`src/rtl/pipe_ctrl_pkg.sv`:
```
// Shared widths, stall vector constants, FSM states and the stall priority encoder.
package pipe_ctrl_pkg;
  localparam int STOP_W = 6;
  localparam int ADDR_W = 32;
  localparam logic [ADDR_W-1:0] INITIAL_PC = 32'h0000_0000;

  // stall bit order: [0]pc [1]if [2]id [3]ex [4]mem [5]wb, 1 = stop
  localparam logic [STOP_W-1:0] STALL_NONE = 6'b000000;
  localparam logic [STOP_W-1:0] STALL_IF   = 6'b000011;
  localparam logic [STOP_W-1:0] STALL_ID   = 6'b000111;
  localparam logic [STOP_W-1:0] STALL_EX   = 6'b001111;
  localparam logic [STOP_W-1:0] STALL_MEM  = 6'b011111;

  typedef enum logic [1:0] {
    RUN        = 2'd0,
    FLUSH_WAIT = 2'd1,
    FLUSH      = 2'd2
  } state_e;

  // Later stage wins: freezing a later stage must freeze everything upstream.
  function automatic logic [STOP_W-1:0] stall_enc(input logic rq_if, input logic rq_id,
                                                  input logic rq_ex, input logic rq_mem);
    if (rq_mem)     return STALL_MEM;
    else if (rq_ex) return STALL_EX;
    else if (rq_id) return STALL_ID;
    else if (rq_if) return STALL_IF;
    else            return STALL_NONE;
  endfunction
endpackage

```
`src/rtl/pipe_ctrl_if.sv`:
```
// Request/response bundle between the pipeline stages and pipe_ctrl.
interface pipe_ctrl_if #(parameter int CNT_W = 32);
  import pipe_ctrl_pkg::*;
  logic              stallreq_if;
  logic              stallreq_id;
  logic              stallreq_ex;
  logic              stallreq_mem;
  logic              excp_req;
  logic [ADDR_W-1:0] excp_pc;
  logic [STOP_W-1:0] stall;
  logic              flush;
  logic [ADDR_W-1:0] new_pc;
  logic              bus_timeout;
  logic [CNT_W-1:0]  stall_cycles;

  modport master (output stallreq_if, stallreq_id, stallreq_ex, stallreq_mem, excp_req, excp_pc,
                  input  stall, flush, new_pc, bus_timeout, stall_cycles);
  modport slave  (input  stallreq_if, stallreq_id, stallreq_ex, stallreq_mem, excp_req, excp_pc,
                  output stall, flush, new_pc, bus_timeout, stall_cycles);
endinterface

```
`src/rtl/pipe_ctrl_stall_watchdog.sv`:
```
// Data-bus stall watchdog: counts consecutive mem-stall cycles, sticky timeout flag.
module stall_watchdog #(
  parameter int MEM_TIMEOUT = 256
) (
  input  logic clk,
  input  logic rst,
  input  logic stallreq_mem,
  output logic bus_timeout
);
  localparam int TW = (MEM_TIMEOUT > 2) ? $clog2(MEM_TIMEOUT) : 1;
  localparam logic [TW-1:0] T_MAX = TW'(MEM_TIMEOUT - 1);

  logic [TW-1:0] timer;

  // Timer clears on any non-stall cycle and parks at T_MAX once the flag is raised.
  always_ff @(posedge clk) begin
    if (rst) begin
      timer       <= '0;
      bus_timeout <= 1'b0;
    end else if (!stallreq_mem) begin
      timer <= '0;
    end else if (timer == T_MAX) begin
      bus_timeout <= 1'b1;
    end else begin
      timer <= timer + 1'b1;
    end
  end
endmodule

```
`src/rtl/pipe_ctrl.sv`:
```
// Pipeline control: stall priority encoder, exception flush FSM, stall counter.
module pipe_ctrl
  import pipe_ctrl_pkg::*;
#(
  parameter int MEM_TIMEOUT = 256,
  parameter int CNT_W       = 32
) (
  input logic        clk,
  input logic        rst,
  pipe_ctrl_if.slave ctl
);
  state_e            state, state_nxt;
  logic [ADDR_W-1:0] pc_lat, pc_nxt;
  logic [STOP_W-1:0] stall_c;
  logic [CNT_W-1:0]  cnt;

  // Next state, redirect latch and stall vector; an accepted exception overrides stall requests.
  always_comb begin
    state_nxt = state;
    pc_nxt    = pc_lat;
    stall_c   = STALL_NONE;
    case (state)
      RUN: begin
        stall_c = stall_enc(ctl.stallreq_if, ctl.stallreq_id, ctl.stallreq_ex, ctl.stallreq_mem);
        if (ctl.excp_req) begin
          pc_nxt = ctl.excp_pc;
          if (ctl.stallreq_mem) begin
            state_nxt = FLUSH_WAIT;
          end else begin
            state_nxt = FLUSH;
            stall_c   = STALL_NONE;
          end
        end
      end
      // Hold the whole pipe until the data bus completes; later exceptions are ignored.
      FLUSH_WAIT: begin
        if (ctl.stallreq_mem) stall_c = STALL_MEM;
        else                  state_nxt = FLUSH;
      end
      FLUSH:   state_nxt = RUN;
      default: state_nxt = RUN;
    endcase
    if (rst) stall_c = STALL_NONE;
  end

  // State, latched redirect target and saturating stall-cycle counter.
  always_ff @(posedge clk) begin
    if (rst) begin
      state  <= RUN;
      pc_lat <= INITIAL_PC;
      cnt    <= '0;
    end else begin
      state  <= state_nxt;
      pc_lat <= pc_nxt;
      if (stall_c != STALL_NONE && cnt != {CNT_W{1'b1}}) cnt <= cnt + 1'b1;
    end
  end

  stall_watchdog #(.MEM_TIMEOUT(MEM_TIMEOUT)) u_wdog (
    .clk         (clk),
    .rst         (rst),
    .stallreq_mem(ctl.stallreq_mem),
    .bus_timeout (ctl.bus_timeout)
  );

  assign ctl.stall        = stall_c;
  assign ctl.flush        = (state == FLUSH);
  assign ctl.new_pc       = pc_lat;
  assign ctl.stall_cycles = cnt;
endmodule

```
`src/flat_wrapper.sv`:
```
// flat-port wrapper written by rule: the top's interface ports become plain ports
module pipe_ctrl_flat import pipe_ctrl_pkg::*;
#(
  parameter int MEM_TIMEOUT = 256,
  parameter int CNT_W       = 32
)
  (clk, rst, ctl_stallreq_if, ctl_stallreq_id, ctl_stallreq_ex, ctl_stallreq_mem, ctl_excp_req, ctl_excp_pc, ctl_stall, ctl_flush, ctl_new_pc, ctl_bus_timeout, ctl_stall_cycles);
  pipe_ctrl_if #(.CNT_W(CNT_W)) ctl_i ();
  input logic clk;
  input logic rst;
  input wire logic [$bits(ctl_i.stallreq_if)-1:0] ctl_stallreq_if;
  input wire logic [$bits(ctl_i.stallreq_id)-1:0] ctl_stallreq_id;
  input wire logic [$bits(ctl_i.stallreq_ex)-1:0] ctl_stallreq_ex;
  input wire logic [$bits(ctl_i.stallreq_mem)-1:0] ctl_stallreq_mem;
  input wire logic [$bits(ctl_i.excp_req)-1:0] ctl_excp_req;
  input wire logic [$bits(ctl_i.excp_pc)-1:0] ctl_excp_pc;
  output wire logic [$bits(ctl_i.stall)-1:0] ctl_stall;
  output wire logic [$bits(ctl_i.flush)-1:0] ctl_flush;
  output wire logic [$bits(ctl_i.new_pc)-1:0] ctl_new_pc;
  output wire logic [$bits(ctl_i.bus_timeout)-1:0] ctl_bus_timeout;
  output wire logic [$bits(ctl_i.stall_cycles)-1:0] ctl_stall_cycles;
  assign ctl_i.stallreq_if = ctl_stallreq_if;
  assign ctl_i.stallreq_id = ctl_stallreq_id;
  assign ctl_i.stallreq_ex = ctl_stallreq_ex;
  assign ctl_i.stallreq_mem = ctl_stallreq_mem;
  assign ctl_i.excp_req = ctl_excp_req;
  assign ctl_i.excp_pc = ctl_excp_pc;
  assign ctl_stall = ctl_i.stall;
  assign ctl_flush = ctl_i.flush;
  assign ctl_new_pc = ctl_i.new_pc;
  assign ctl_bus_timeout = ctl_i.bus_timeout;
  assign ctl_stall_cycles = ctl_i.stall_cycles;
  pipe_ctrl #(.MEM_TIMEOUT(MEM_TIMEOUT), .CNT_W(CNT_W)) u_core (.clk(clk), .rst(rst), .ctl(ctl_i));
endmodule
```
`config.mk`:
```
export PLATFORM = ihp-sg13g2
export DESIGN_NAME = pipe_ctrl_flat
export DESIGN_NICKNAME = d
export VERILOG_FILES = /design/src/rtl/pipe_ctrl_pkg.sv /design/src/rtl/pipe_ctrl_if.sv /design/src/rtl/pipe_ctrl_stall_watchdog.sv /design/src/rtl/pipe_ctrl.sv /design/src/flat_wrapper.sv
export SDC_FILE = /design/constraint.sdc
export NUM_CORES = 1
export LEC_CHECK = 0
export BUFFER_PORTS_ARGS = -buffer_cell sg13g2_buf_2
export CAP_MARGIN = 40
export CORE_MARGIN = 35
export CORE_UTILIZATION = 25
export DETAILED_ROUTE_END_ITERATION = 6
export PLACE_DENSITY = 0.49
export SLEW_MARGIN = 25
export SYNTH_ARGS = -nofsm -noshare
export SYNTH_HDL_FRONTEND = slang
export SYNTH_HIERARCHICAL = 1
export SYNTH_SLANG_ARGS = --single-unit
```
`constraint.sdc`:
```
create_clock -name clk -period 2.4 [get_ports clk]
set_clock_uncertainty 0.05 [all_clocks]
set_input_delay 0.12 -clock clk [delete_from_list [all_inputs] [get_ports clk]]
set_output_delay 0.12 -clock clk [all_outputs]
set_load 0.05 [all_outputs]
```
==> insert_results.sql, run 1 <==
INSERT INTO impl_metrics (metric_group, metric, value, unit) VALUES
('status', 'outcome', 'finished with violations', ''),
('status', 'violations', 'max-fanout violations', ''),
('critical_path', 'critPathMaxFanout', '8', ''),
('timing', 'max_freq', '538', 'MHz'),
('die', 'placeableCoreArea', '0.0258', 'mm^2'),
('global_route', 'grt.total_usage', '0.0414', ''),
('timing', 'final_clock_period_utilization_by_the_worst_path', '0.774', ''),
('synthesis', 'synth_comb_area_leader', 'simple AND/OR/NAND/NOR gates', ''),
('die', 'die-area', '0.0544', 'mm^2'),
('die', 'initial_utilization', '0.258', ''),
('timing', 'grt_setup_unrepaired', 'no', ''),
('critical_path', 'crit_path_frequent_cell', 'sg13g2_nand4_1', ''),
('synthesis', 'yosysSeqAreaShare', '0.552', ''),
('worst_hold_path', 'holdCritPathClass', 'in2reg', ''),
('timing', 'period_minus_slack', '1860', 'ps'),
('timing', 'tightest_slew', '514', 'ps'),
('synthesis', 'synth.ff_latch_count', '75', ''),
('global_route', 'grt_first_pass_wirelength', '24900', 'um'),
('cells_and_area', 'insertedDiodeCount', '0', ''),
('detailed_routing', 'wl_metal4', '214', 'um'),
('placement', 'placement.io_buffers', '109', ''),
('pwr', 'static-leakage-power', '1070', 'nW'),
('detailed_routing', 'ant_nets', '0', ''),
('clocking', 'clk_pin_slew_worst_paths', '30', 'ps'),
('clocking', 'cts_buffers', '17', ''),
('synthesis', 'synth_top_cell_by_area', 'sg13g2_dfrbpq_1', ''),
('critical_path', 'timing.reg2reg.setup_slack', '540', 'ps'),
('cells_and_area', 'number_of_nets_in_the_layout', '672', ''),
('detailed_routing', 'first_pass_iters', '5', ''),
('clocking', 'cts-htree-levels', '4', ''),
('critical_path', 'critPathArrivalTime', '1980', 'ps'),
('flow_run', 'maxCapViolCount', '0', ''),
('timing', 'finalSetupViolCount', '0', ''),
('detailed_routing', 'dr.first_iter.drc_count', '160', ''),
('critical_path', 'worst_path_dominant_cell_family', 'simple AND/OR/NAND/NOR gates', ''),
('synthesis', 'muxShareOfSynthArea', '0.0245', ''),
('synthesis', 'complex_gate_fraction_of_the_synthesized_area', '0.124', ''),
('cells_and_area', 'layout_commonest_cell', 'sg13g2_buf_2', ''),
('critical_path', 'setup.worst_path.class', 'reg2reg', ''),
('critical_path', 'critical_path.max_stage_delay', '480', 'ps'),
('pwr', 'cellPowerDensity', '361', 'mW/mm^2'),
('global_route', 'globalRouteOverflowTotal', '0', ''),
('timing', 'drv_fanout', '1', ''),
('clocking', 'maximum_root_to_sink_buffer_count', '2', ''),
('clocking', 'worst_skew_pair.late_latency', '290', 'ps'),
('detailed_routing', 'metal3RoutedLength', '6820', 'um'),
('detailed_routing', 'detail_route.drc_violations', '0', ''),
('detailed_routing', 'wl_metal2', '9780', 'um'),
('pwr', 'peak_supply_drop', '2.87', 'mV'),
('cells_and_area', 'layout_common_cells', '109 x sg13g2_buf_2, 76 x sg13g2_nand2_1, 75 x sg13g2_dfrbpq_1, 75 x sg13g2_tiehi, 58 x sg13g2_a21oi_1', ''),
('synthesis', 'synth_simple_gate_area_frac', '0.253', ''),
('critical_path', 'endpoint_kind', 'flop', ''),
('critical_path', 'worstPathRequired', '2530', 'ps'),
('timing', 'setup_total_negative_slack', '0', 'ps'),
('critical_path', 'critical_path.cell_chain', 'and4_2 -> nand4_1 -> a221oi_1 -> nand4_1 -> mux2_1', ''),
('synthesis', 'post_synth.cell_area_avg', '16.7', 'um^2'),
('critical_path', 'worstPathBufferInverterCount', '0', ''),
('synthesis', 'synth.cell_area', '0.00666', 'mm^2'),
('global_route', 'grt_start_max_net_pins', '17', ''),
('detailed_routing', 'routed_wirelength', '16800', 'um'),
('synthesis', 'netlist.area_leader.share', '0.552', ''),
('timing', 'max_slew_margin', '0.795', ''),
('synthesis', 'yosys_most_used_dff', 'sg13g2_dfrbpq_1', ''),
('cells_and_area', 'flow.area_growth_from_synthesis', '42.6', '%'),
('die', 'io_pins', '111', ''),
('cells_and_area', 'drive_gt1_frac', '0.204', ''),
('synthesis', 'yosysWarningCount', '5', ''),
('synthesis', 'synthXorXnorAreaFrac', '0.00436', ''),
('placement', 'routabilityCongestion', '0.510', ''),
('global_route', 'number_of_antenna_violations_at_the_first_check_in_global_routing', '0', ''),
('detailed_routing', 'avgRoutedWirePerCell', '26.4', 'um');
synth_stat cells, types with 8 or more instances:
cell / number
sg13g2_a21oi_1: 58
sg13g2_nor2_1: 22
sg13g2_nand2_1: 76
sg13g2_nor2b_1: 14
sg13g2_nand3_1: 15
sg13g2_inv_1: 14
sg13g2_dfrbpq_1: 75
sg13g2_buf_1: 18
sg13g2_o21ai_1: 13
sg13g2_nand4_1: 8
sg13g2_nor3_1: 9
sg13g2_mux2_1: 9
sg13g2_a21o_1: 9
sg13g2_and2_1: 10
repair_timing:
item | CTS | global route
setup buffers | 0 | 0
hold buffers | 35 | 0
hold endpoints to repair | 34 | 0
area by class of cell:
class | count | area [um^2]
fillers | 1677 | 16300
inverters | 14 | 76.2
tie cells | 76 | 552
clock inverters | 5 | 27.2
clock buffers | 17 | 749
repair buffers | 165 | 1710
multi-input cells | 284 | 2700
flip-flops and latches | 75 | 3670
kinds of logic after synthesis:
| group | after synthesis |
|---|---|
| compound gates | 85 |
| buf+inv | 36 |
| other cells | 3 |
| simple gates | 188 |
| flops | 75 |
| xor+xnor | 2 |
| mux | 9 |
through the flow:
stage	hold slack (ps)	utilization	area (um^2)	setup WS (ps)	std cells
after CTS	133	0.368	9490	540	636
after global placement	231	0.315	8150	573	579
after global routing	158	0.368	9490	375	636
after floorplan	131	-	7190	777	471
final	152	0.368	9490	542	636
after detailed placement	241	0.315	8150	570	579
metal layers:
metal | share of wire | vias to the layer above | GRT usage
Metal3 | 0.41 | 33 | 0.0632
Metal5 | 0 | - | 0
Metal1 | - | 1824 | -
Metal4 | 0.013 | 0 | 0.00133
Metal2 | 0.58 | 1476 | 0.106
power breakdown:
part / switching, mW / internal [mW]
Sequential: 0.0137 / 1.74
Clock: 0.417 / 1.00
Combinational: 0.162 / 0.0954
Total: 0.593 / 2.84
final timing paths:
path / start / end / depth (start not counted)
max: u_core/ctl.stall_cycles[0] / u_core/ctl.stall_cycles[21] / 5
min: rst / u_core/ctl.new_pc[11] / 3
max reg2reg: u_core/ctl.stall_cycles[0] / u_core/ctl.stall_cycles[21] / 5
min reg2reg: u_core/ctl.new_pc[5] / u_core/ctl.new_pc[5] / 2
flip-flops by register name, indices dropped and copies added, names as in the netlist:
signal / flops
u_core/ctl.new_pc: 32
u_core/u_wdog/bus_timeout: 1
u_core/u_wdog/timer: 8
u_core/ctl.stall_cycles: 32
u_core/state: 2
worst reg2reg max path, delay by kind of cell, from the launching register on:
kind,cells,stage delay (ps)
simple gates,3,810
compound gates,1,480
flops,1,240
mux,1,170
Power figures use the tool's default switching activity.
==> run 2: changes to the inputs <==
==> constraint.sdc (replaced) <==
create_clock -name clk -period 1.85 [get_ports clk]
set_clock_uncertainty 0.05 [all_clocks]
set_input_delay 0.0925 -clock clk [delete_from_list [all_inputs] [get_ports clk]]
set_output_delay 0.0925 -clock clk [all_outputs]
set_load 0.05 [all_outputs]
==> insert_results.sql, run 2 (synthesis gave the netlist of run 1 again) <==
INSERT INTO impl_metrics (metric_group, metric, value, unit) VALUES
('timing', 'final_clock_period_utilization_by_the_worst_path', '0.863', ''),
('die', 'initial_utilization', '0.258', ''),
('timing', 'max_slew_margin', '0.862', ''),
('clocking', 'cts_tree', 'built', ''),
('global_route', 'grtUsagemetal2', '0.112', ''),
('die', 'io_pins', '111', ''),
('detailed_routing', 'routed_wirelength', '16800', 'um'),
('cells_and_area', 'insertedDiodeCount', '0', ''),
('pwr', 'static-leakage-power', '1070', 'nW'),
('global_route', 'globalRouteOverflowTotal', '0', ''),
('global_route', 'global_route_track_usage_on_metal3', '0.0613', ''),
('detailed_routing', 'first_pass_iters', '4', ''),
('status', 'outcome', 'finished with violations', ''),
('detailed_routing', 'vias_per_cell', '5.24', ''),
('clocking', 'clk_pin_slew_worst_paths', '30', 'ps'),
('global_route', 'grt_first_pass_wirelength', '25200', 'um'),
('timing', 'period_minus_slack', '1600', 'ps'),
('global_route', 'number_of_antenna_violations_at_the_first_check_in_global_routing', '0', ''),
('critical_path', 'setup.worst_path.class', 'reg2reg', ''),
('clocking', 'cts-htree-levels', '4', ''),
('flow_run', 'maxCapViolCount', '0', ''),
('cells_and_area', 'layout_common_cells', '109 x sg13g2_buf_2, 76 x sg13g2_nand2_1, 75 x sg13g2_dfrbpq_1, 75 x sg13g2_tiehi, 58 x sg13g2_a21oi_1', ''),
('die', 'floorplan.tapcells', '0', ''),
('cells_and_area', 'layout_commonest_cell', 'sg13g2_buf_2', ''),
('cells_and_area', 'drive_gt1_frac', '0.204', ''),
('critical_path', 'endpoint_kind', 'flop', ''),
('timing', 'max_freq', '626', 'MHz'),
('detailed_routing', 'ant_nets', '0', ''),
('detailed_routing', 'dr.first_iter.drc_count', '134', ''),
('clocking', 'cts_buffers', '17', ''),
('clocking', 'maximum_root_to_sink_buffer_count', '2', ''),
('timing', 'final-max-slew-violation-count', '0', ''),
('global_route', 'grt.total_usage', '0.0421', ''),
('critical_path', 'worstPathBufferInverterCount', '2', ''),
('timing', 'tightest_slew', '347', 'ps'),
('placement', 'routabilityCongestion', '0.515', ''),
('worst_hold_path', 'holdCritPathClass', 'in2reg', ''),
('timing', 'grt_setup_unrepaired', 'no', ''),
('placement', 'placement.io_buffers', '109', ''),
('global_route', 'busiest_layer', 'Metal2', ''),
('clocking', 'tritoncts_num_sinks', '75', ''),
('detailed_routing', 'avgRoutedWirePerCell', '26.3', 'um'),
('pwr', 'cellPowerDensity', '468', 'mW/mm^2'),
('cells_and_area', 'number_of_nets_in_the_layout', '674', ''),
('timing', 'report.final.hold_viol_count', '0', ''),
('global_route', 'metal4_usage', '0', ''),
('clocking', 'root_buffer', 'sg13g2_buf_8', ''),
('die', 'placeableCoreArea', '0.0258', 'mm^2'),
('global_route', 'grt_start_max_net_pins', '17', ''),
('detailed_routing', 'detail_route.drc_violations', '0', ''),
('critical_path', 'critPathArrivalTime', '1720', 'ps'),
('die', 'die_w', '233', 'um'),
('clocking', 'worst_skew_pair.late_latency', '290', 'ps'),
('status', 'violations', 'max-fanout violations', ''),
('critical_path', 'critical_path.cell_chain', 'and4_2 -> nand4_1 -> buf_1 -> a221oi_1 -> buf_1 -> nand3_1 -> a21oi_1', ''),
('pwr', 'peak_supply_drop', '3.26', 'mV'),
('timing', 'drv_fanout', '1', ''),
('timing', 'setup_total_negative_slack', '0', 'ps'),
('critical_path', 'slowest_stage', 'sg13g2_a221oi_1', ''),
('critical_path', 'worst_path_dominant_cell_family', 'simple AND/OR/NAND/NOR gates', ''),
('die', 'rows', '42', ''),
('critical_path', 'worstPathRequired', '1970', 'ps'),
('critical_path', 'crit_path_frequent_cell', 'sg13g2_buf_1', ''),
('detailed_routing', 'route.vias.total', '3340', ''),
('die', 'die-height', '233', 'um'),
('critical_path', 'critPathMaxFanout', '8', ''),
('critical_path', 'critical_path.max_stage_delay', '240', 'ps'),
('clocking', 'postCtsResizedCells', '0', ''),
('critical_path', 'start_kind', 'flop', ''),
('cells_and_area', 'final_cell_count_no_fill', '638', ''),
('global_route', 'via_count_of_the_first_global_routing_pass', '3539', ''),
('timing', 'finalSetupViolCount', '0', ''),
('die', 'die-area', '0.0544', 'mm^2'),
('cells_and_area', 'flow.area_growth_from_synthesis', '42.8', '%'),
('placement', 'placedCellCount', '581', ''),
('placement', 'total_half_perimeter_wirelength_after_legalization_and_detailed_placement', '13700', 'um');
run 2: final timing paths:
path / from / to / slack [ps] / depth (start not counted)
min: rst / u_core/u_wdog/timer[4] / 40 / 4
max: u_core/ctl.stall_cycles[3] / u_core/ctl.stall_cycles[15] / 250 / 7
min reg2reg: u_core/u_wdog/bus_timeout / u_core/u_wdog/bus_timeout / 240 / 2
max reg2reg: u_core/ctl.stall_cycles[3] / u_core/ctl.stall_cycles[15] / 250 / 7
run 2: layout make-up:
cell class / count / area [um^2]
repair buffers: 167 / 1730
flip-flops and latches: 75 / 3670
fillers: 1687 / 16300
clock buffers: 17 / 749
tie cells: 76 / 552
multi-input cells: 284 / 2700
clock inverters: 5 / 27.2
inverters: 14 / 76.2
run 2: what timing repair did:
item                      in CTS  in global routing
hold endpoints to repair      34                  0
setup buffers                  0                  0
hold buffers                  35                  0
run 2: layer usage:
layer | vias to the layer above | share of wire | wire [um]
Metal2 | 1484 | 0.59 | 9910
Metal4 | 0 | 0.012 | 204
Metal5 | - | 0 | 0
Metal1 | 1833 | - | -
Metal3 | 23 | 0.40 | 6680
run 2: worst register-to-register path, stage delays in order (launching register included):
cell and delay [ps]:
sg13g2_dfrbpq_1 220, sg13g2_and4_2 230, sg13g2_nand4_1 130, sg13g2_buf_1 160, sg13g2_a221oi_1 240, sg13g2_buf_1 230, sg13g2_nand3_1 120, sg13g2_a21oi_1 90
run 2: through the flow:
step,hold WS [ps],utilization,total power [mW],area (um^2),setup slack [ps]
3_5_place_dp,219,0.316,2.58,8160,270
6_report,38.7,0.368,4.45,9510,253
4_1_cts,28.4,0.368,4.51,9510,241
2_1_floorplan,104,-,2.47,7190,227
3_3_place_gp,215,0.316,2.58,8160,306
5_1_grt,66.6,0.368,4.61,9510,57.5
run 2: power by group:
group	switching [mW]	internal [mW]	total (mW)
Combinational	0.210	0.123	0.334
Clock	0.543	1.30	1.84
Sequential	0.0175	2.25	2.27
==> run 3: changes to the inputs <==
--- a/config.mk
+++ b/config.mk
@@ -6,7 +6,8 @@
 export NUM_CORES = 1
 export LEC_CHECK = 0
 export BUFFER_PORTS_ARGS = -buffer_cell sg13g2_buf_2
-export CAP_MARGIN = 40
+export CAP_MARGIN = 5
+export CORE_ASPECT_RATIO = 1.2
 export CORE_MARGIN = 35
 export CORE_UTILIZATION = 25
 export DETAILED_ROUTE_END_ITERATION = 6
==> constraint.sdc (replaced) <==
create_clock -name clk -period 1.8 [get_ports clk]
set_clock_uncertainty 0.05 [all_clocks]
set_input_delay 0.09 -clock clk [delete_from_list [all_inputs] [get_ports clk]]
set_output_delay 0.09 -clock clk [all_outputs]
set_load 0.05 [all_outputs]
==> insert_results.sql, run 3 (synthesis gave the netlist of run 1 again) <==
INSERT INTO impl_metrics (metric_group, metric, value, unit) VALUES
('timing', 'period_minus_slack', '1640', 'ps'),
('pwr', 'power.share.combinational', '0.075', ''),
('critical_path', 'worstPathBufferInverterCount', '6', ''),
('detailed_routing', 'routed_wirelength', '17000', 'um'),
('clocking', 'worst_skew_pair.late_latency', '300', 'ps'),
('die', 'placeableCoreArea', '0.0259', 'mm^2'),
('die', 'rows', '46', ''),
('pwr', 'peak_supply_drop', '7.46', 'mV'),
('pwr', 'cellPowerDensity', '481', 'mW/mm^2'),
('detailed_routing', 'dr.first_iter.drc_count', '186', ''),
('global_route', 'grt_first_pass_wirelength', '25000', 'um'),
('clocking', 'postCtsSetupRepairBufs', '0', ''),
('cells_and_area', 'drive_gt1_frac', '0.206', ''),
('die', 'floorplan.tapcells', '0', ''),
('timing', 'tightest_slew', '493', 'ps'),
('detailed_routing', 'avgRoutedWirePerCell', '26.5', 'um'),
('placement', 'total_half_perimeter_wirelength_after_legalization_and_detailed_placement', '13500', 'um'),
('status', 'violations', 'max-fanout violations', ''),
('critical_path', 'endpoint_kind', 'output pin', ''),
('timing', 'grt_setup_unrepaired', 'no', ''),
('critical_path', 'critPathArrivalTime', '1500', 'ps'),
('critical_path', 'critPathMaxFanout', '8', ''),
('pwr', 'net-switching-power', '0.806', 'mW'),
('global_route', 'grt.total_usage', '0.0422', ''),
('timing', 'report.final.hold_viol_count', '0', ''),
('timing', 'max_freq', '610', 'MHz'),
('die', 'io_pins', '111', ''),
('global_route', 'grt_start_max_net_pins', '17', ''),
('die', 'die_w', '219', 'um'),
('timing', 'final_clock_period_utilization_by_the_worst_path', '0.911', ''),
('critical_path', 'critical_path.max_stage_delay', '370', 'ps'),
('worst_hold_path', 'holdCritPathClass', 'reg2reg', ''),
('clocking', 'cts_buffers', '17', ''),
('timing', 'setup_total_negative_slack', '0', 'ps'),
('pwr', 'clock_power_share', '0.416', ''),
('critical_path', 'worstPathRequired', '1660', 'ps'),
('clocking', 'cts-htree-levels', '4', ''),
('clocking', 'tritoncts_num_sinks', '75', ''),
('global_route', 'number_of_antenna_violations_at_the_first_check_in_global_routing', '0', ''),
('placement', 'routabilityCongestion', '0.541', ''),
('clocking', 'clk_pin_slew_worst_paths', '30', 'ps'),
('clocking', 'cts_tree', 'built', ''),
('critical_path', 'worst_path_dominant_cell_family', 'buffers and inverters', ''),
('placement', 'placement.io_buffers', '109', ''),
('die', 'initial_utilization', '0.257', ''),
('cells_and_area', 'insertedDiodeCount', '0', ''),
('critical_path', 'setup.worst_path.class', 'in2out', ''),
('detailed_routing', 'ant_nets', '0', ''),
('clocking', 'root_buffer', 'sg13g2_buf_8', ''),
('clocking', 'maximum_root_to_sink_buffer_count', '2', ''),
('die', 'die-area', '0.0545', 'mm^2'),
('clocking', 'postCtsResizedCells', '0', ''),
('cells_and_area', 'number_of_nets_in_the_layout', '678', ''),
('cells_and_area', 'finalCoreUtilization', '0.369', ''),
('critical_path', 'start_kind', 'input port', ''),
('global_route', 'globalRouteOverflowTotal', '0', ''),
('pwr', 'internal_power', '3.78', 'mW'),
('detailed_routing', 'route.vias.total', '3324', ''),
('timing', 'max_slew_margin', '0.803', ''),
('cells_and_area', 'layout_commonest_cell', 'sg13g2_buf_2', ''),
('pwr', 'static-leakage-power', '1070', 'nW'),
('timing', 'finalSetupViolCount', '0', ''),
('detailed_routing', 'first_pass_iters', '4', ''),
('die', 'die-height', '249', 'um'),
('cells_and_area', 'flow.area_growth_from_synthesis', '43.5', '%'),
('detailed_routing', 'vias_per_cell', '5.18', ''),
('critical_path', 'slowest_stage', 'sg13g2_dlygate4sd3_1', ''),
('pwr', 'switching_share', '0.176', ''),
('timing', 'drv_fanout', '1', ''),
('timing', 'final-max-slew-violation-count', '0', ''),
('flow_run', 'maxCapViolCount', '0', ''),
('critical_path', 'critical_path.cell_chain', 'dlygate4sd3_1 -> buf_2 -> nor4_2 -> a22oi_1 -> buf_1 -> buf_1 -> inv_1 -> buf_2', ''),
('global_route', 'via_count_of_the_first_global_routing_pass', '3405', ''),
('cells_and_area', 'layout_common_cells', '111 x sg13g2_buf_2, 76 x sg13g2_nand2_1, 75 x sg13g2_dfrbpq_1, 75 x sg13g2_tiehi, 58 x sg13g2_a21oi_1', ''),
('detailed_routing', 'detail_route.drc_violations', '0', ''),
('timing', 'timing.hold.ws', '244', 'ps'),
('status', 'outcome', 'finished with violations', ''),
('pwr', 'power_frac_seq', '0.509', '');
==> run 3: area by class of cell <==
cell class | count | area, um^2
Sequential cell | 75 | 3670
Multi-Input combinational cell | 284 | 2700
Clock buffer | 17 | 749
Tie cell | 76 | 552
Clock inverter | 5 | 27.2
Inverter | 14 | 76.2
Fill cell | 1664 | 16300
Timing Repair Buffer | 171 | 1770
==> run 3: layer usage <==
metal / track usage / wire length (um)
Metal5: 0 / 0
Metal4: 0 / 278
Metal3: 0.0620 / 7000
Metal2: 0.112 / 9710
==> run 3: path summary, 6_finish.rpt <==
kind                                                 start                          end  slack, ps  depth (start not counted)
worst max-delay path                          ctl_excp_req                 ctl_stall[1]        160                          8
worst max register to register  u_core/ctl.stall_cycles[0]  u_core/ctl.stall_cycles[24]        160                          6
worst min register to register   u_core/u_wdog/bus_timeout    u_core/u_wdog/bus_timeout        240                          2
worst min-delay path             u_core/u_wdog/bus_timeout    u_core/u_wdog/bus_timeout        240                          2
==> run 3: worst min-delay path, stage by stage, from the launching register on <==
cell and delay, ps:
sg13g2_dfrbpq_1 170, sg13g2_nand2b_1 40, sg13g2_o21ai_1 40
==> run 3: power by group through the flow <==
stage	registers [mW]	logic, mW	clock network (mW)
2_1_floorplan	2.42	0.116	0
3_3_place_gp	2.35	0.301	0
3_5_place_dp	2.35	0.302	0
4_1_cts	2.33	0.351	1.96
5_1_grt	2.34	0.379	2.03
6_report	2.33	0.346	1.91
==> run 3: stage by stage <==
| stage | total power, mW | instances | cell area (um^2) | setup WS, ps |
|---|---|---|---|---|
| after floorplan | 2.54 | 471 | 7190 | 177 |
| after global placement | 2.65 | 584 | 8190 | 221 |
| after detailed placement | 2.66 | 584 | 8190 | 181 |
| after CTS | 4.64 | 642 | 9550 | 89.9 |
| after global routing | 4.75 | 642 | 9550 | 2.38 |
| final | 4.59 | 642 | 9550 | 161 |
==> run 3: repair_timing <==
| item | 4_1_cts | 5_1_grt |
|---|---|---|
| endpoints found under the setup margin | 0 | 2 |
| hold buffers | 36 | 0 |
| endpoints found under the hold margin | 36 | 0 |
